This run uses the ASAP7 PDK with modified .lib files. The gates' delay, capacitance and power values were changed, so the results differ from those of the original ASAP7. The other PDK files (.lef, .gds, wire RC) are unchanged.

===== config.mk =====
export PLATFORM = asap7
export DESIGN_NAME = alu
export DESIGN_NICKNAME = d
export VERILOG_FILES = /design/src/rtl/alu_if.sv /design/src/rtl/alu.sv
export SDC_FILE = /design/constraint.sdc
export NUM_CORES = 1
export LEC_CHECK = 0
export BUFFER_PORTS_ARGS = -buffer_cell BUFx4_ASAP7_75t_R
export CORE_MARGIN = 1
export CORE_UTILIZATION = 55
export CORNER = TC
export CTS_BUF_LIST = BUFx4_ASAP7_75t_R BUFx8_ASAP7_75t_R BUFx16f_ASAP7_75t_R
export DETAILED_ROUTE_END_ITERATION = 8
export MAX_ROUTING_LAYER = M5
export PLACE_DENSITY = 0.78
export SLEW_MARGIN = 20
export SYNTH_ARGS = -nofsm -noshare
export SYNTH_HDL_FRONTEND = slang
export SYNTH_SLANG_ARGS = --single-unit
export TC_NLDM_LIB_FILES = /design/modified/asap7sc7p5t_AO_RVT_TT_nldm_211120.lib /design/modified/asap7sc7p5t_INVBUF_RVT_TT_nldm_220122.lib /design/modified/asap7sc7p5t_OA_RVT_TT_nldm_211120.lib /design/modified/asap7sc7p5t_SIMPLE_RVT_TT_nldm_211120.lib /design/modified/asap7sc7p5t_SEQ_RVT_TT_nldm_220123.lib

===== constraint.sdc =====
# times in ps, capacitances in fF
create_clock -name clk -period 770 [get_ports clk]
set_input_delay 38.5 -clock clk [delete_from_list [all_inputs] [get_ports clk]]
set_output_delay 38.5 -clock clk [all_outputs]
set_load 2 [all_outputs]

===== src/rtl/alu_if.sv =====
// Operand/result bundle for the registered ALU: opcode and operands in, result and flags out.
interface alu_if;
   logic [2:0]  alu_op;
   logic [31:0] a;
   logic [31:0] b;
   logic [31:0] alu_out;
   logic        zero;
   logic        ovf;

   modport master (output alu_op, a, b, input alu_out, zero, ovf);
   modport slave  (input alu_op, a, b, output alu_out, zero, ovf);
endinterface


===== src/rtl/alu.sv =====
// 32-bit registered ALU (ADD/SUB/AND/OR/XOR/SLT), one-cycle latency, zero and signed-overflow flags.
// Optional shifts (110 SLL, 111 SRL) are built only when ALU_SHIFT_EN is defined.
module alu_core (
   input  logic  clk_i,
   input  logic  reset_i,
   alu_if.slave  bus
);
   localparam logic [2:0] OP_ADD = 3'b000;
   localparam logic [2:0] OP_SUB = 3'b001;
   localparam logic [2:0] OP_AND = 3'b010;
   localparam logic [2:0] OP_OR  = 3'b011;
   localparam logic [2:0] OP_XOR = 3'b100;
   localparam logic [2:0] OP_SLT = 3'b101;
`ifdef ALU_SHIFT_EN
   localparam logic [2:0] OP_SLL = 3'b110;
   localparam logic [2:0] OP_SRL = 3'b111;
`endif

   logic [31:0] sum;
   logic [31:0] diff;
   logic [31:0] alu_out_d, alu_out_q;
   logic        ovf_d, ovf_q;
   logic        zero_q;

   assign sum  = bus.a + bus.b;
   assign diff = bus.a - bus.b;

   always_comb begin
      alu_out_d = 32'h0;
      ovf_d     = 1'b0;
      case (bus.alu_op)
         OP_ADD: begin
            alu_out_d = sum;
            ovf_d     = (bus.a[31] == bus.b[31]) && (sum[31] != bus.a[31]);
         end
         OP_SUB: begin
            alu_out_d = diff;
            ovf_d     = (bus.a[31] != bus.b[31]) && (diff[31] != bus.a[31]);
         end
         OP_AND: alu_out_d = bus.a & bus.b;
         OP_OR:  alu_out_d = bus.a | bus.b;
         OP_XOR: alu_out_d = bus.a ^ bus.b;
         OP_SLT: alu_out_d = {31'h0, $signed(bus.a) < $signed(bus.b)};
`ifdef ALU_SHIFT_EN
         OP_SLL: alu_out_d = bus.a << bus.b[4:0];
         OP_SRL: alu_out_d = bus.a >> bus.b[4:0];
`endif
         default: begin
            alu_out_d = 32'h0;
            ovf_d     = 1'b0;
         end
      endcase
   end

   // Zero is derived from the same next-state value so it can never disagree with ALUOut.
   always_ff @(posedge clk_i) begin
      if (reset_i) begin
         alu_out_q <= 32'h0;
         zero_q    <= 1'b1;
         ovf_q     <= 1'b0;
      end else begin
         alu_out_q <= alu_out_d;
         zero_q    <= (alu_out_d == 32'h0);
         ovf_q     <= ovf_d;
      end
   end

   assign bus.alu_out = alu_out_q;
   assign bus.zero    = zero_q;
   assign bus.ovf     = ovf_q;
endmodule

// Legacy-compatible port list (reset last) so positional instantiations keep working.
module alu (
   input  logic        clk,
   input  logic [2:0]  ALU_OP,
   input  logic [31:0] A,
   input  logic [31:0] B,
   output logic [31:0] ALUOut,
   output logic        Zero,
   output logic        OF,
   input  logic        reset
);
   alu_if u_bus ();

   assign u_bus.alu_op = ALU_OP;
   assign u_bus.a      = A;
   assign u_bus.b      = B;
   assign ALUOut       = u_bus.alu_out;
   assign Zero         = u_bus.zero;
   assign OF           = u_bus.ovf;

   alu_core u_core (
      .clk_i   (clk),
      .reset_i (reset),
      .bus     (u_bus.slave)
   );
endmodule


===== asap7_excerpts/config.mk =====
# Excerpt of asap7/config.mk
# A value set with ?= is a default, which the design's own settings replace.
export DONT_USE_CELLS          = *x1p*_ASAP7* *xp*_ASAP7*
export DONT_USE_CELLS          += SDF* ICG*
export PLACE_DENSITY ?= 0.60
export MIN_ROUTING_LAYER       ?= M2
export MIN_CLK_ROUTING_LAYER   ?= M4
export MAX_ROUTING_LAYER       ?= M7

===== asap7_excerpts/tech.lef =====
# Excerpt of asap7/lef/asap7_tech_1x_201209.lef
LAYER M1
  TYPE ROUTING ;
  DIRECTION VERTICAL ;
  PITCH 0.036 ;
  WIDTH 0.018 ;
END M1
LAYER M2
  TYPE ROUTING ;
  DIRECTION HORIZONTAL ;
  WIDTH 0.018 ;
  PITCH 0.045 0.036 ;
END M2
LAYER M3
  TYPE ROUTING ;
  DIRECTION VERTICAL ;
  PITCH 0.036 ;
  WIDTH 0.018 ;
END M3
LAYER M4
  TYPE ROUTING ;
  DIRECTION HORIZONTAL ;
  PITCH 0.048 ;
  WIDTH 0.024 ;
END M4
LAYER M5
  TYPE ROUTING ;
  DIRECTION VERTICAL ;
  PITCH 0.048 ;
  WIDTH 0.024 ;
END M5
LAYER M6
  TYPE ROUTING ;
  DIRECTION HORIZONTAL ;
  PITCH 0.064 ;
  WIDTH 0.032 ;
END M6
LAYER M7
  TYPE ROUTING ;
  DIRECTION VERTICAL ;
  PITCH 0.064 ;
  WIDTH 0.032 ;
  TYPE ROUTING ;
  DIRECTION VERTICAL ;
END M7
# Excerpt of asap7/lef/asap7sc7p5t_28_R_1x_220121a.lef
SITE asap7sc7p5t
  CLASS CORE ;
  SIZE 0.054 BY 0.270 ;
END asap7sc7p5t

===== asap7_excerpts/setRC.tcl =====
# Excerpt of asap7/setRC.tcl
# kohm/um and fF/um, for estimates until the routed wires are extracted.
set_layer_rc -layer M2 -resistance 4.62311E-02 -capacitance 1.84542E-01
set_layer_rc -layer M3 -resistance 3.63251E-02 -capacitance 1.53955E-01
set_layer_rc -layer M4 -resistance 2.03083E-02 -capacitance 1.89434E-01
set_layer_rc -layer M5 -resistance 1.93005E-02 -capacitance 1.71593E-01
set_layer_rc -layer M6 -resistance 1.18619E-02 -capacitance 1.76146E-01
set_layer_rc -layer M7 -resistance 1.25311E-02 -capacitance 1.47030E-01
set_wire_rc -signal -resistance 3.23151E-02 -capacitance 1.73323E-01
set_wire_rc -clock -resistance 5.13971E-02 -capacitance 1.44549E-01

===== asap7_excerpts/modified/cells.lib =====
/* modified .lib (not the original values) */
/* An excerpt, not the whole library; the values are the modified ones that the flow read. It holds,
   for a selection of cell families, the type with the most instances after synthesis (run 1). Some
   cells of the worst setup path after synthesis (run 1) are included. Delay tables are given for
   some arcs of that path, cut to the rows and columns near its slews and loads. Of an arc's
   conditions, only those that set its delay on the path are kept. The other tables are samples, cut
   to their first index points. Units and nominal conditions, the same in each file, are given once.
   Everything else is left out. */
/* /design/modified/asap7sc7p5t_AO_RVT_TT_nldm_211120.lib (modified) */
library (asap7sc7p5t_AO_RVT_TT_nldm_211120) {
  delay_model : table_lookup;
  capacitive_load_unit (1,ff);
  leakage_power_unit : "1pW";
  time_unit : "1ps";
  voltage_unit : "1V";
  input_threshold_pct_fall : 50;
  input_threshold_pct_rise : 50;
  nom_voltage : 0.7;
  output_threshold_pct_fall : 50;
  output_threshold_pct_rise : 50;
  slew_lower_threshold_pct_fall : 10;
  slew_lower_threshold_pct_rise : 10;
  slew_upper_threshold_pct_fall : 90;
  slew_upper_threshold_pct_rise : 90;
  lu_table_template (delay_template_7x7_x1) {
    variable_1 : input_net_transition;
    variable_2 : total_output_net_capacitance;
  }
  cell (AO21x1_ASAP7_75t_R) {
    area : 0.08748;
    leakage_power () {
      value : 149.24;
    }
    pin (Y) {
      direction : output;
      function : "(A1 * A2) + (B)";
    }
    pin (A1) {
      direction : input;
      capacitance : 0.539344;
    }
    pin (A2) {
      direction : input;
      capacitance : 0.552919;
    }
    pin (B) {
      direction : input;
      capacitance : 0.553615;
    }
  }
  cell (AO21x2_ASAP7_75t_R) {
    area : 0.10206;
    pin (Y) {
      direction : output;
      function : "(A1 * A2) + (B)";
      timing () {
        related_pin : "A1";
        timing_sense : positive_unate;
        timing_type : combinational;
        cell_rise (delay_template_7x7_x1) {
          index_1 ("10, 20, 40");
          index_2 ("1.44, 2.88");
          values ( \
            "21.2158, 24.8327", \
            "23.4213, 27.0201", \
            "27.2044, 30.8978" \
          );
        }
      }
    }
    pin (A1) {
      direction : input;
      capacitance : 0.539649;
    }
    pin (A2) {
      direction : input;
      capacitance : 0.554646;
    }
    pin (B) {
      direction : input;
      capacitance : 0.555273;
    }
  }
}
/* /design/modified/asap7sc7p5t_INVBUF_RVT_TT_nldm_220122.lib (modified) */
library (asap7sc7p5t_INVBUF_RVT_TT_nldm_211120) {
  lu_table_template (delay_template_7x7_x1) {
    variable_1 : input_net_transition;
    variable_2 : total_output_net_capacitance;
  }
  cell (BUFx2_ASAP7_75t_R) {
    area : 0.0729;
    leakage_power () {
      value : 158.254;
    }
    pin (Y) {
      direction : output;
      function : "A";
      timing () {
        related_pin : "A";
        timing_sense : positive_unate;
        timing_type : combinational;
        cell_rise (delay_template_7x7_x1) {
          index_1 ("5, 10");
          index_2 ("1.44, 2.88");
          values ( \
            "20.3955, 24.3887", \
            "22.5365, 26.4457" \
          );
        }
      }
    }
    pin (A) {
      direction : input;
      capacitance : 0.635792;
    }
  }
  cell (INVx1_ASAP7_75t_R) {
    area : 0.04374;
    leakage_power () {
      value : 109.48;
    }
    pin (Y) {
      direction : output;
      function : "!A";
      timing () {
        related_pin : "A";
        timing_sense : negative_unate;
        timing_type : combinational;
        cell_fall (delay_template_7x7_x1) {
          index_1 ("5, 10");
          index_2 ("1.44, 2.88, 5.76");
          values ( \
            "10.5792, 16.4784, 28.2539", \
            "12.8011, 18.6944, 30.428" \
          );
        }
      }
    }
    pin (A) {
      direction : input;
      capacitance : 0.619928;
    }
  }
}
/* /design/modified/asap7sc7p5t_OA_RVT_TT_nldm_211120.lib (modified) */
library (asap7sc7p5t_OA_RVT_TT_nldm_211120) {
  lu_table_template (delay_template_7x7_x1) {
    variable_1 : input_net_transition;
    variable_2 : total_output_net_capacitance;
  }
  cell (OA21x2_ASAP7_75t_R) {
    area : 0.10206;
    leakage_power () {
      value : 222.278;
    }
    pin (Y) {
      direction : output;
      function : "(A1 * B) + (A2 * B)";
      timing () {
        related_pin : "A1";
        timing_sense : positive_unate;
        timing_type : combinational;
        cell_fall (delay_template_7x7_x1) {
          index_1 ("20, 40");
          index_2 ("1.44, 2.88, 5.76");
          values ( \
            "38.4202, 43.2472, 51.2369", \
            "44.8119, 49.6725, 57.7192" \
          );
        }
      }
    }
    pin (A1) {
      direction : input;
      capacitance : 0.771011;
    }
    pin (A2) {
      direction : input;
      capacitance : 0.812998;
    }
    pin (B) {
      direction : input;
      capacitance : 0.795989;
    }
  }
  cell (OAI21x1_ASAP7_75t_R) {
    area : 0.11664;
    pin (Y) {
      direction : output;
      function : "(!A1 * !A2) + (!B)";
      timing () {
        related_pin : "B";
        timing_sense : negative_unate;
        timing_type : combinational;
        when : "(!A1 * A2)";
        cell_rise (delay_template_7x7_x1) {
          index_1 ("10, 20");
          index_2 ("0.72, 1.44, 2.88");
          values ( \
            "10.5675, 12.8233, 16.8763", \
            "13.984, 17.0643, 22.0847" \
          );
        }
      }
    }
    pin (A1) {
      direction : input;
      capacitance : 1.54624;
    }
    pin (A2) {
      direction : input;
      capacitance : 1.32397;
    }
    pin (B) {
      direction : input;
      capacitance : 1.73846;
    }
  }
}
/* /design/modified/asap7sc7p5t_SIMPLE_RVT_TT_nldm_211120.lib (modified) */
library (asap7sc7p5t_SIMPLE_RVT_TT_nldm_211120) {
  lu_table_template (delay_template_7x7_x1) {
    variable_1 : input_net_transition;
    variable_2 : total_output_net_capacitance;
  }
  power_lut_template (power_template_7x7_x1) {
    variable_1 : input_transition_time;
    variable_2 : total_output_net_capacitance;
  }
  cell (AND2x2_ASAP7_75t_R) {
    area : 0.08748;
    leakage_power () {
      value : 208.203;
    }
    pin (Y) {
      direction : output;
      function : "(A * B)";
      timing () {
        related_pin : "B";
        timing_sense : positive_unate;
        timing_type : combinational;
        cell_fall (delay_template_7x7_x1) {
          index_1 ("5, 10, 20");
          index_2 ("1.44, 2.88");
          values ( \
            "26.0404, 30.2799", \
            "28.3561, 32.619", \
            "33.3903, 37.6255" \
          );
        }
      }
      internal_power () {
        related_pin : "B";
        rise_power (power_template_7x7_x1) {
          index_1 ("5, 10");
          index_2 ("1.44, 2.88, 5.76");
          values ( \
            "0.164591, 0.172043, 0.179673", \
            "0.161412, 0.168782, 0.176587" \
          );
        }
      }
    }
    pin (A) {
      direction : input;
      capacitance : 0.512326;
    }
    pin (B) {
      direction : input;
      capacitance : 0.557901;
    }
  }
  cell (FAx1_ASAP7_75t_R) {
    area : 0.20412;
    pin (CON) {
      direction : output;
      function : "(!A * !B) + (!A * !CI) + (!B * !CI)";
      timing () {
        related_pin : "CI";
        timing_sense : negative_unate;
        timing_type : combinational;
        when : "(!A * B)";
        cell_rise (delay_template_7x7_x1) {
          index_1 ("10, 20");
          index_2 ("2.88, 5.76");
          values ( \
            "53.3506, 86.0055", \
            "57.7687, 90.366" \
          );
        }
      }
    }
    pin (SN) {
      direction : output;
      function : "(A * B * !CI) + (A * !B * CI) + (!A * B * CI) + (!A * !B * !CI)";
    }
    pin (A) {
      direction : input;
      capacitance : 2.02793;
    }
    pin (B) {
      direction : input;
      capacitance : 2.21635;
    }
    pin (CI) {
      direction : input;
      capacitance : 1.65885;
    }
  }
  cell (MAJx2_ASAP7_75t_R) {
    area : 0.13122;
    leakage_power () {
      value : 308.726;
    }
    pin (Y) {
      direction : output;
      function : "(A * B) + (A * C) + (B * C)";
      internal_power () {
        related_pin : "C";
        when : "(!A * B)";
        rise_power (power_template_7x7_x1) {
          index_1 ("5, 10");
          index_2 ("1.44, 2.88, 5.76");
          values ( \
            "0.138901, 0.145534, 0.153459", \
            "0.134101, 0.140993, 0.149481" \
          );
        }
      }
    }
    pin (A) {
      direction : input;
      capacitance : 0.663356;
    }
    pin (B) {
      direction : input;
      capacitance : 1.25176;
    }
    pin (C) {
      direction : input;
      capacitance : 1.0645;
    }
  }
  cell (NAND2x1_ASAP7_75t_R) {
    area : 0.08748;
    leakage_power () {
      value : 145.977;
    }
    pin (Y) {
      direction : output;
      function : "(!A) + (!B)";
      timing () {
        related_pin : "A";
        timing_sense : negative_unate;
        timing_type : combinational;
        cell_rise (delay_template_7x7_x1) {
          index_1 ("5, 10, 20");
          index_2 ("0.72, 1.44");
          values ( \
            "12.3487, 15.8761", \
            "14.3901, 18.0333", \
            "18.7433, 22.3179" \
          );
        }
      }
    }
    pin (A) {
      direction : input;
      capacitance : 1.01989;
    }
    pin (B) {
      direction : input;
      capacitance : 1.02004;
    }
  }
  cell (NOR2x1_ASAP7_75t_R) {
    area : 0.08748;
    leakage_power () {
      value : 168.229;
    }
    pin (Y) {
      direction : output;
      function : "(!A * !B)";
      timing () {
        related_pin : "A";
        timing_sense : negative_unate;
        timing_type : combinational;
        cell_rise (delay_template_7x7_x1) {
          index_1 ("5, 10");
          index_2 ("0.72, 1.44");
          values ( \
            "8.16661, 10.6354", \
            "9.48967, 11.9779" \
          );
        }
      }
    }
    pin (A) {
      direction : input;
      capacitance : 0.971319;
    }
    pin (B) {
      direction : input;
      capacitance : 0.986665;
    }
  }
  cell (OR3x1_ASAP7_75t_R) {
    area : 0.08748;
    leakage_power () {
      value : 120.52;
    }
    pin (Y) {
      direction : output;
      function : "(A) + (B) + (C)";
    }
    pin (A) {
      direction : input;
      capacitance : 0.561934;
    }
    pin (B) {
      direction : input;
      capacitance : 0.525409;
    }
    pin (C) {
      direction : input;
      capacitance : 0.525681;
    }
  }
  cell (OR4x1_ASAP7_75t_R) {
    area : 0.10206;
    pin (Y) {
      direction : output;
      function : "(A) + (B) + (C) + (D)";
      timing () {
        related_pin : "C";
        timing_sense : positive_unate;
        timing_type : combinational;
        cell_fall (delay_template_7x7_x1) {
          index_1 ("5, 10, 20, 40");
          index_2 ("1.44, 2.88, 5.76");
          values ( \
            "35.6329, 41.5213, 51.3415", \
            "36.5726, 42.4526, 52.2735", \
            "38.3853, 44.2495, 54.0797", \
            "41.8076, 47.6622, 57.4727" \
          );
        }
      }
    }
    pin (A) {
      direction : input;
      capacitance : 0.566366;
    }
    pin (B) {
      direction : input;
      capacitance : 0.524262;
    }
    pin (C) {
      direction : input;
      capacitance : 0.520388;
    }
    pin (D) {
      direction : input;
      capacitance : 0.53887;
    }
  }
  cell (XOR2x2_ASAP7_75t_R) {
    area : 0.16038;
    leakage_power () {
      value : 349.371;
    }
    pin (Y) {
      direction : output;
      function : "(A * !B) + (!A * B)";
      timing () {
        related_pin : "A";
        timing_sense : positive_unate;
        timing_type : combinational;
        when : "!B";
        cell_rise (delay_template_7x7_x1) {
          index_1 ("5, 10, 20");
          index_2 ("1.44, 2.88");
          values ( \
            "20.8296, 24.3622", \
            "21.9204, 25.4506", \
            "23.9429, 27.4567" \
          );
        }
      }
    }
    pin (A) {
      direction : input;
      capacitance : 1.11421;
    }
    pin (B) {
      direction : input;
      capacitance : 1.17616;
    }
  }
}
/* /design/modified/asap7sc7p5t_SEQ_RVT_TT_nldm_220123.lib (modified) */
library (asap7sc7p5t_SEQ_RVT_TT_nldm_220123) {
  lu_table_template (delay_template_7x7) {
    variable_1 : input_net_transition;
    variable_2 : total_output_net_capacitance;
  }
  power_lut_template (passive_power_template_7x1) {
    variable_1 : input_transition_time;
  }
  cell (DFFHQNx1_ASAP7_75t_R) {
    area : 0.2916;
    leakage_power () {
      value : 475.556;
    }
    pin (QN) {
      direction : output;
      function : "IQN";
      timing () {
        related_pin : "CLK";
        timing_sense : non_unate;
        timing_type : rising_edge;
        cell_rise (delay_template_7x7) {
          index_1 ("5, 10");
          index_2 ("0.72, 1.44, 2.88");
          values ( \
            "50.6364, 55.8992, 64.4705", \
            "52.5002, 57.7689, 66.342" \
          );
        }
      }
    }
    pin (CLK) {
      direction : input;
      capacitance : 0.636146;
      internal_power () {
        when : "(!D * !QN)";
        fall_power (passive_power_template_7x1) {
          index_1 ("5, 10, 20");
          values ( \
            "0.4935, 0.490548, 0.485475" \
          );
        }
      }
    }
    pin (D) {
      direction : input;
      capacitance : 0.748821;
    }
    ff (IQN,IQNN) {
      clocked_on : "CLK";
      next_state : "!D";
    }
  }
}

(results with the modified .lib)
# After elaboration in Yosys (flattened, before gate mapping)
# Index checks and enable logic that the tools add are counted.
# totals
register_bits,34
inputBits,69
output_inout_bits,34
elab_cells,24
# op_classes
addsub,2
magnitude_cmp,1
n_eq_ne,9
n_mux,2
bitwise,3
n_reduce_logical,4
# ops
operator,n
$pmux W32 S6,1
$add A32 B32 Y32,1
$and A32 B32 Y32,1
$logic_not A32 Y1,1
$lt A32 B32 Y1,1
$or A32 B32 Y32,1
$sub A32 B32 Y32,1
$xor A32 B32 Y32,1
$eq A3 B2 Y1 const B,2
$eq A3 B3 Y1 const B,2
$eq A3 B1 Y1 const B,1
$logic_not A3 Y1,1
$ne A1 B1 Y1,3
$logic_and A1 B1 Y1,2
$pmux W1 S2,1
$eq A1 B1 Y1,1

# Longest topological paths before layout
# Gate-level depths: netlist (run 1).
# depth
depth_word,4
depth_mapped,14
ltp_nobuf,14

# Worst setup path after synthesis (run 1)
# OpenSTA, ideal clock, no wires.
# synth_timing
path_kind,input to register
start,in A[0]
end,reg u_core.zero_q (netlist: u_core.bus.zero)
setup_ps,19.9
arrival_ps,573.8
required_time_ps,750.1
setup_slack_ps,176.2
path_stages,13
path_buffers,0
cell_sequence,INVx1 -> AND2x2 -> FAx1 -> MAJx2 -> OAI21x1 -> OA21x2 -> OA33x2 -> OA211x2 -> OR4x1 -> OAI21x1 -> AND5x1 -> AND5x1 -> AO21x2
# synth_via
elab_chain_len,3
word_cells_on_any_way,8
classes_between,add/sub (2); order compare (1); mux (1); bitwise (3); reduce/logical (1)
# synth_rtl
item,line,text
start: declaration,alu.sv:77,"input logic [31:0] A,"
"$sub A32 B32 Y32, or another cell as far along",alu.sv:26,assign diff = bus.a - bus.b;
$pmux W32 S6 (*),alu.sv:31,case (bus.alu_op)
$logic_not A32 Y1 (*),alu.sv:63,zero_q <= (alu_out_d == 32'h0);
end signal: assignment,alu.sv:63,
end: declaration,alu.sv:23,logic zero_q;
# Every way passes the cells marked *; elsewhere a longest branch is shown, timed or not.
# A chain may end at the register's enable or synchronous reset.

# Final worst setup path (run 1)
# Ends and elaborated chain as after synthesis.

# Cells and area after synthesis (run 1), for the excerpt's cell types
# synth_cell_usage
cell,n,total_area_um2
INVx1,102,4.461
AND2x2,96,8.398
AO21x1,77,6.736
MAJx2,70,9.185
NAND2x1,54,4.724
NOR2x1,53,4.636
XOR2x2,37,5.934
OA21x2,35,3.572
BUFx2,35,2.552
DFFHQNx1,34,9.914
OR3x1,34,2.974
OAI21x1,18,2.100
OR4x1,12,1.225
FAx1,2,0.408
AO21x2,1,0.102
other types (37),308,39.847
total,968,106.769

# Cell delays on the worst setup path before layout (run 1)
# OpenSTA, ideal clock, no wires.
# synth_launch
path_kind,input to register
port_arrival_ps,38.5
# synth_path_arcs
cell,pins,edges,input_slew_ps,load_fF,arc_delay_ps,out_arrival_ps
INVx1,A to Y,rise to fall,0.0,1.68,9.3,47.8
AND2x2,B to Y,fall to fall,15.6,1.66,31.8,79.7
FAx1,CI to CON,fall to rise,14.7,3.39,61.2,140.8
MAJx2,C to Y,rise to rise,111.3,2.04,60.9,201.7
OAI21x1,A2 to Y,rise to fall,24.2,2.87,26.0,227.7
OA21x2,A1 to Y,fall to fall,34.2,2.69,47.2,274.9
OA33x2,B2 to Y,fall to fall,22.2,2.47,61.2,336.0
OA211x2,A2 to Y,fall to fall,28.9,0.52,50.4,386.4
OR4x1,C to Y,fall to fall,17.3,1.74,39.1,425.5
OAI21x1,B to Y,fall to rise,18.9,1.53,16.9,442.4
AND5x1,A to Y,rise to rise,33.8,0.50,55.7,498.1
AND5x1,B to Y,rise to rise,20.5,0.54,53.9,552.0
AO21x2,A1 to Y,rise to rise,20.8,0.75,21.9,573.8
# synth_capture
arrival_ps,573.8
required_time_ps,750.1
setup_slack_ps,176.2

(results with the modified .lib)
==> impl_summary.md, run 1 <==
Status
The run finished with clean final reports.

Timing
The post-route fraction of the period consumed by the critical path is 0.7572. At the pin with the least slew margin, the transition time is 236.5 ps. Setup repair after global routing left no endpoint under its margin.

Across all hold checks on the routed design, the worst slack comes to 9.458 ps. The max-slew violation total from the final report is 0. Setup violations remaining at the end of the flow were counted as 0. Timing would allow up to 1715 MHz.

The headroom to the max-slew limit is 0.2610. The time the final worst path needs with I/O delays and setup is 583.1 ps. The aggregate negative setup slack is 0 ps. The final hold violation count is 0. Setup slack on the critical path of the routed design comes to 186.9 ps.

GRT
For this run the aggregate overflow at the end of global routing stands at 0. The number of global-route vias before repair is 8031. Entering global routing, the biggest net connects 31 pins. The first global-routing pass estimated 4073 um of wire.

The overall track demand over capacity in global routing is 0.1626.

Yosys
The synthesized netlist cell count is 968. The synthesized design spends more area on one cell type than any other, namely DFFHQNx1. The count of yosys warnings during synthesis is 1. The share of synthesized flip-flops with an asynchronous set or reset is 0. The synthesized design contains 34 register bits.

The share of the Yosys chip area taken by registers is 0.09286. Yosys attributes the largest share of cell area to DFFHQNx1 (9.3%), MAJx2 (8.6%), AND2x2 (7.9%). The synthesized area per cell is 0.1103 um2. The net count after synthesis is 1039.

The netlist uses 52 different library cells. The area share of the leading cell type in the synthesized netlist is 0.09286. The cell area that synthesis handed to floorplanning was 106.8 um2. In the synthesized netlist the dominant register cell turns out to be DFFHQNx1.

Pwr
Power comes to 0.0002900 W. The share of total power in the clock network is 0.117. Internal power comes to 0.0001604 W. The static leakage power is 134.2 nW. The switching part of the total is 0.4465. VDD sags by at most 0.001092 V.

The power share of the sequential group is 0.177. Summed over all nets, the switching power comes to 0.0001295 W. The combinational fraction of design power is 0.706.

In this run the power density over the cells is 2490 nW/um2.

Place
The estimated wirelength of the detail-placed design is 2193 um. The final weighted congestion in routability-driven placement is 0.6810. At the placement stage, the worst setup path has a slack of 113.7 ps. In this run, placement finished with an instance count of 1121. The count of buffers added on input and output ports is 102.

Cells and area
The repair_antennas step left the layout with diodes totalling 0. The area growth from synthesis to layout is 9.095%. After the last flow step, the layout net total stands at 1097. Of the cells placed in the final design, the portion with a size suffix greater than 1 is 0.4440.

Once layout is complete, the cells apart from fillers number 1129.

Critical path
The category of the critical setup timing path is input port to register. Along the worst path, the maximum fanout reaches 4. The required time of the critical path is 825 ps. The worst setup path is launched from an input port. The element type at the critical path end is a register. The endpoint arrival time on the critical path is 638 ps.

Floorplanning
103 I/O pins were placed. In this run the core area contains 51 standard-cell rows. For this configuration, the core starts out at a cell density of 0.5587. Measured along the x axis, the die boundary spans 15.93 um. In this run the vertical extent of the chip is 15.93 um. After floorplanning, the core was sized to cover 191.1 um2. The floorplan step defined a die boundary enclosing 253.8 um2.

Clock tree
Buffers inserted during clock tree synthesis total 5. Counting along the longest clock path gives a buffer depth of 2. After clock tree synthesis, the setup repair step added 0 buffers. The total number of H-tree levels is 2. The buffer cell driving the clock tree root is BUFx4. The number of gates resized after cts is 0. The hold buffer count at cts is 0. Clock-pin slew was measured on the worst setup and hold paths at 28 ps. TritonCTS built the clock tree.

Counting every sink on the clock net gives 34.

Run
The reported max-cap violation count is 0.

Routing
For this run, the detailed router's first-pass iteration total came to 4. For this run, design rule violations remaining after detail routing come to 0. The detail route stage leaves a number of antenna-violating nets equal to 0. Summed over all layers, the routed wires come to 2661 um. The average wire length per cell after detail routing is 2.357 um. The first routing iteration left 314 violations. In the routed layout, each cell is associated on average with a via count of 8.237. The via count of the routed design is 9300.

Worst hold path
The path class of the tightest hold or removal check is input port to register.
==> worst paths after layout <==
check | from | endpoint | cells past startpoint
setup / recovery | A[0] | u_core.bus.zero | 14
hold / removal | A[31] | u_core.bus.ovf | 3
==> cell type report <==
cell class / count / area (um2)
Tap cell: 102 / 2.974
Inverter: 106 / 4.724
Fill cell: 1118 / 74.62
Clock buffer: 6 / 0.6124
Timing Repair Buffer: 108 / 10.94
Clock inverter: 2 / 0.1312
Multi-Input combinational cell: 771 / 87.19
Sequential cell: 34 / 9.914
==> synthesized netlist by cell type (33+ instances only) <==
library cell  number
BUFx2             35
INVx1            102
OR3x1             34
OA21x2            35
AND3x1            33
XOR2x2            37
AO21x1            77
NOR2x1            53
AND2x2            96
NAND2x1           54
MAJx2             70
DFFHQNx1          34
==> through the flow <==
stage,util,instance area [um2]
2_1_floorplan,-,106.8
3_3_place_gp,0.6056,115.7
3_5_place_dp,0.6056,115.7
4_1_cts,0.6095,116.5
5_1_grt,0.6095,116.5
6_report,0.6095,116.5
==> critical path, cell delays in order <==
cell and delay, ps:
BUFx4 26, INVx1 17, AND2x2 35, FAx1 67, MAJx2 65, OAI21x1 28
OA21x2 49, OA33x2 64, OA211x2 52, OR4x1 39, OAI21x1 18, AND5x1 59
AND5x1 57, AO21x2 23
==> per-layer routing <==
layer / routed length [um] / part of all wire / GRT usage / vias to the layer above
M7: 0 / 0 / - / -
M6: 0 / 0 / - / 0
M5: 53 / 0.020 / 0.01589 / 0
M4: 399 / 0.15 / 0.03187 / 59
M3: 1242 / 0.47 / 0.2450 / 743
M2: 966 / 0.36 / 0.3123 / 4909
M1: - / - / - / 3589
==> placed cells by master, fill, tap and decap left out, types with 7 or more instances in the layout <==
cell type	Yosys	layout
XOR2x2	37	37
OR3x1	34	34
AOI21x1	21	21
AND3x1	33	33
XNOR2x2	19	19
NAND2x1	54	54
AOI211x1	11	11
AO21x1	77	77
BUFx4	2	108
INVx1	102	102
AND2x2	96	96
OA21x2	35	35
NOR2x1	53	53
AOI22x1	16	16
AO31x2	8	8
OAI21x1	18	18
AOI221x1	8	8
OR2x2	23	23
AND5x1	10	10
OR4x1	12	12
AO32x1	19	19
MAJx2	70	70
AND4x1	24	24
AO22x1	7	7
AO221x1	19	19
DFFHQNx1	34	34
OA211x2	24	24
==> power groups by stage <==
stage | combinational (W) | clock (W) | sequential [W]
after floorplan | 0.000168 | 0 | 0.0000532
after global placement | 0.000202 | 0 | 0.0000533
after detailed placement | 0.000202 | 0 | 0.0000533
after CTS | 0.000203 | 0.0000343 | 0.0000514
after global routing | 0.000211 | 0.0000358 | 0.0000516
final | 0.000205 | 0.0000339 | 0.0000514
==> registers in the layout (all words and copies together) (netlist names) <==
register and flops:
u_core.bus.ovf 1, u_core.bus.zero 1, u_core.bus.alu_out 32
==> cells by family after synthesis <==
group           share of synthesized area
flops                             0.09286
compound gates                     0.3292
fa+ha+maj                         0.08985
simple gates                       0.3118
buf+inv                           0.09054
xor+xnor                          0.08576
No activity file was read; power rests on OpenSTA's default activity.
==> run 2, diff against run 1 <==
--- a/config.mk
+++ b/config.mk
@@ -12,7 +12,7 @@
 export CTS_BUF_LIST = BUFx4_ASAP7_75t_R BUFx8_ASAP7_75t_R BUFx16f_ASAP7_75t_R
 export DETAILED_ROUTE_END_ITERATION = 8
 export MAX_ROUTING_LAYER = M5
-export PLACE_DENSITY = 0.78
+export PLACE_DENSITY = 0.81
 export SLEW_MARGIN = 20
 export SYNTH_ARGS = -nofsm -noshare
 export SYNTH_HDL_FRONTEND = slang
==> constraint.sdc (replaced) <==
# times in ps, capacitances in fF
create_clock -name clk -period 480 [get_ports clk]
set_input_delay 24 -clock clk [delete_from_list [all_inputs] [get_ports clk]]
set_output_delay 24 -clock clk [all_outputs]
set_load 2 [all_outputs]
(results with the modified .lib)
==> run 2 against run 1 <==
Compared with the run above: the run now ends with negative setup slack unresolved; clock power grew 39%; utilization grew 13 points; sequential cell count is the same; sequential share of layout area shrank 1.5 points; worst setup slack lost 200 ps; global-route usage grew 2.2 points; design area grew 22%; non-clock buffer count grew 274; largest power group unchanged.
==> impl_summary.md, run 2 (same netlist as run 1, synthesis figures left out) <==
Routing
The antenna violation net count after detailed routing is 0 (unchanged). The via count of the routed design is 10700 (+15%). The total wire length after detailed routing came to 2999 um (+13%).

The first-pass detailed-route iteration total was 4 (unchanged). The via density per instance is 7.638 (-7.3%). The DRC violation count after routing is 0 (unchanged). The violation count after the first detailed-route iteration is 297 (-5.4%).

The average wire length per cell after detail routing is 2.141 um (-9.2%).

Critical path
The slowest cell on the critical path is OA33x2. The critical path is of the input port to register type. The stage delay of the slowest cell on the critical path is 61 ps (-6 ps). STA classifies the critical path startpoint as an input port.

The critical path goes through BUFx12f > INVx8 > AND2x4 > FAx1 > MAJx2 > OAI21x1 > OA21x2 > OA33x2 > OA211x2 > OR4x1 > OAI21x1 > AND5x1 > AND5x1 > AO21x2. The endpoint arrival time on the critical path is 548 ps (-90 ps). The maximum fanout along the worst path is 3 (-1).

The required time of the critical path is 535 ps (-290 ps). The element type at the critical path end is a register. The kind of cell with the highest combined delay along the critical path is compound AO/OA/AOI/OAI gates. The count of buffering cells on the critical path with inverters included is 2 (unchanged).

Timing
The final hold violation count is 0 (unchanged). The actual slew at the worst max-slew pin is 95.38 ps (-141.1 ps). The final-report setup violation count is 1 (+1). The time the final worst path needs with I/O delays and setup is 493.1 ps.

The final worst setup slack is -13.10 ps (-200.0 ps). The headroom to the max-slew limit is 0.7019 (+0.4409). Of the available clock period, the critical path in the final layout requires 1.027. Setup repair after global routing could not meet its margin everywhere. The post-route worst hold slack is 12.37 ps (+2.916 ps). The maximum clock frequency is 2028 MHz. The max-slew violation total from the final report came to 0 (unchanged).

Cells and area
The signed area change from the synthesized netlist to the final layout is 32.76%. The number of flip-flops in the largest register came to 32 (unchanged). Leaving out fill and tap cells, the most frequent cells in the layout are BUFx3 (260), BUFx4 (105), INVx1 (100), AND2x2 (94), AO21x1 (77). The net count reported at finish is 1371 (+25%). The share of the core filled with cells in the final layout came to 0.7417 (+0.1322). The number of filler cells placed in the layout is 987 (-12%). The count of antenna diodes in the layout came to 0 (unchanged).

Leaving out fill and tap cells, the most frequent cell in the layout is BUFx3. The fraction of layout cells with a size suffix above 1 is 0.5627 (+0.1187). The non-filler instance count after layout came to 1401 (+24%).

Pwr
The switching part of the total is 0.4231 (-0.02345). The power share of the sequential group is 0.153 (-0.024). The share of total power in the clock network is 0.087 (-0.030). The power spent charging and discharging nets was 0.0002274 W (+76%). The combinational fraction of design power is 0.759 (+0.053). The areal power density over the cells is 3791 nW/um2 (+52%). The maximum resistive drop on vdd is 0.001248 V (+14%). The internal power was 0.0003098 W (+93%). The static leakage power is 174.4 nW (+30%).

Place
The number of instances in the placed design came to 1388 (+24%). The number of buffers inserted by port buffering is 102 (unchanged). The worst setup slack after placement is -116.4 ps (-230.1 ps). The estimated wirelength of the detail-placed design is 2606 um (+19%). The final weighted congestion in routability-driven placement came to 0.6908 (+1.4%).

Worst hold path
In this run the worst hold path is classified as input port to register. The worst hold path cell count was 2 (-1). The worst hold path endpoint is u_core.bus.alu_out[31]. In this run the most critical hold path is launched from reset.

GRT
The global route total overflow came to 0 (unchanged). The number of global-route vias before repair was 9663 (+20%). The wire length of the first global-routing pass was 4646 um (+14%). The overall track demand over capacity in global routing is 0.1842 (+0.02161).

The maximum number of pins on one net before global-route repair is 31 (unchanged).

Floorplanning
The core region area is 191.1 um2 (unchanged). The die extent in y is 15.93 um (unchanged). The die area was 253.8 um2 (unchanged). The number of I/O pins is 103 (unchanged). The number of placement rows was 51 (unchanged).

The die width is 15.93 um (unchanged). The starting density of the core came to 0.5587 (unchanged).

Clock tree
The count of clock tree sinks is 34 (unchanged). The maximum clock insertion buffer count is 2 (unchanged). The clock buffer count from CTS is 5 (unchanged). In this run the clock root is driven by a BUFx4.

The total number of H-tree levels is 2 (unchanged). The clock-pin slew on the worst setup and hold paths was 25 ps (-3 ps). The CTS tree is built.

Status
The run finished, with violations left. The final reports fail on negative setup slack.

Run
The reported max-cap violation count was 0 (unchanged).
[run 2: cell count changes in the layout (fill, tap and decap cells not counted), moves of 2 or more]
cell / delta
BUFx2: +2
BUFx4: -3
AND2x4: +2
BUFx3: +254
AND2x2: -2
BUFx6f: +19
INVx1: -2
[run 2: how the worst max path moves through the flow]
stage / endpoint / depth (start not counted) / start / slack, ps
6_report: u_core.bus.zero / 14 / A[0] / -13
5_1_grt: u_core.bus.zero / 14 / A[0] / -21
4_1_cts: u_core.bus.zero / 14 / A[0] / -7
3_5_place_dp: u_core.bus.zero / 14 / A[0] / -116
3_3_place_gp: u_core.bus.zero / 14 / A[0] / -111
2_1_floorplan: u_core.bus.zero / 13 / A[0] / -88
[run 2: cell type report]
cell class / instances / area, um2 / area share
clock buffers: 5 / 0.5103 / 0.003600
clock inverters: 1 / 0.05832 / 0.0004114
inverters: 106 / 4.841 / 0.03415
multi-input cells: 771 / 87.32 / 0.6160
flip-flops and latches: 34 / 9.914 / 0.06994
well taps: 102 / 2.974 / 0.02098
repair buffers: 382 / 36.13 / 0.2549
[run 2: repair_timing]
item	in CTS	in global routing
hold buffers	2	0
endpoints found under the hold margin	1	0
setup buffers	4	1
endpoints found under the setup margin	2	2
gates resized for setup	8	0
pin swaps	16	6
[run 2: metal layers]
layer | wire length, um | vias to the layer above | global-route usage
M1 | - | 4135 | -
M2 | 963 | 5508 | 0.3229
M3 | 1444 | 960 | 0.2978
M4 | 503 | 98 | 0.03376
M5 | 87 | 0 | 0.02834
M6 | 0 | 0 | -
M7 | 0 | - | -
[run 2: through the flow]
stage               power (W)  setup TNS, ps  area [um2]
floorplan           0.0003549         -87.60       106.9
global placement    0.0004803         -315.9       140.3
detailed placement  0.0004849         -345.6       140.3
CTS                 0.0005326         -7.249       141.7
global route        0.0005525         -20.53       141.7
finish              0.0005374         -13.10       141.7
[run 2: power by group through the flow]
stage                      clock, W  combinational, W  sequential (W)
after detailed placement          0          0.000399       0.0000855
after global routing      0.0000504          0.000419       0.0000828
final                     0.0000470          0.000408       0.0000824
after global placement            0          0.000395       0.0000854
after CTS                 0.0000474          0.000403       0.0000825
after floorplan                   0          0.000270       0.0000853
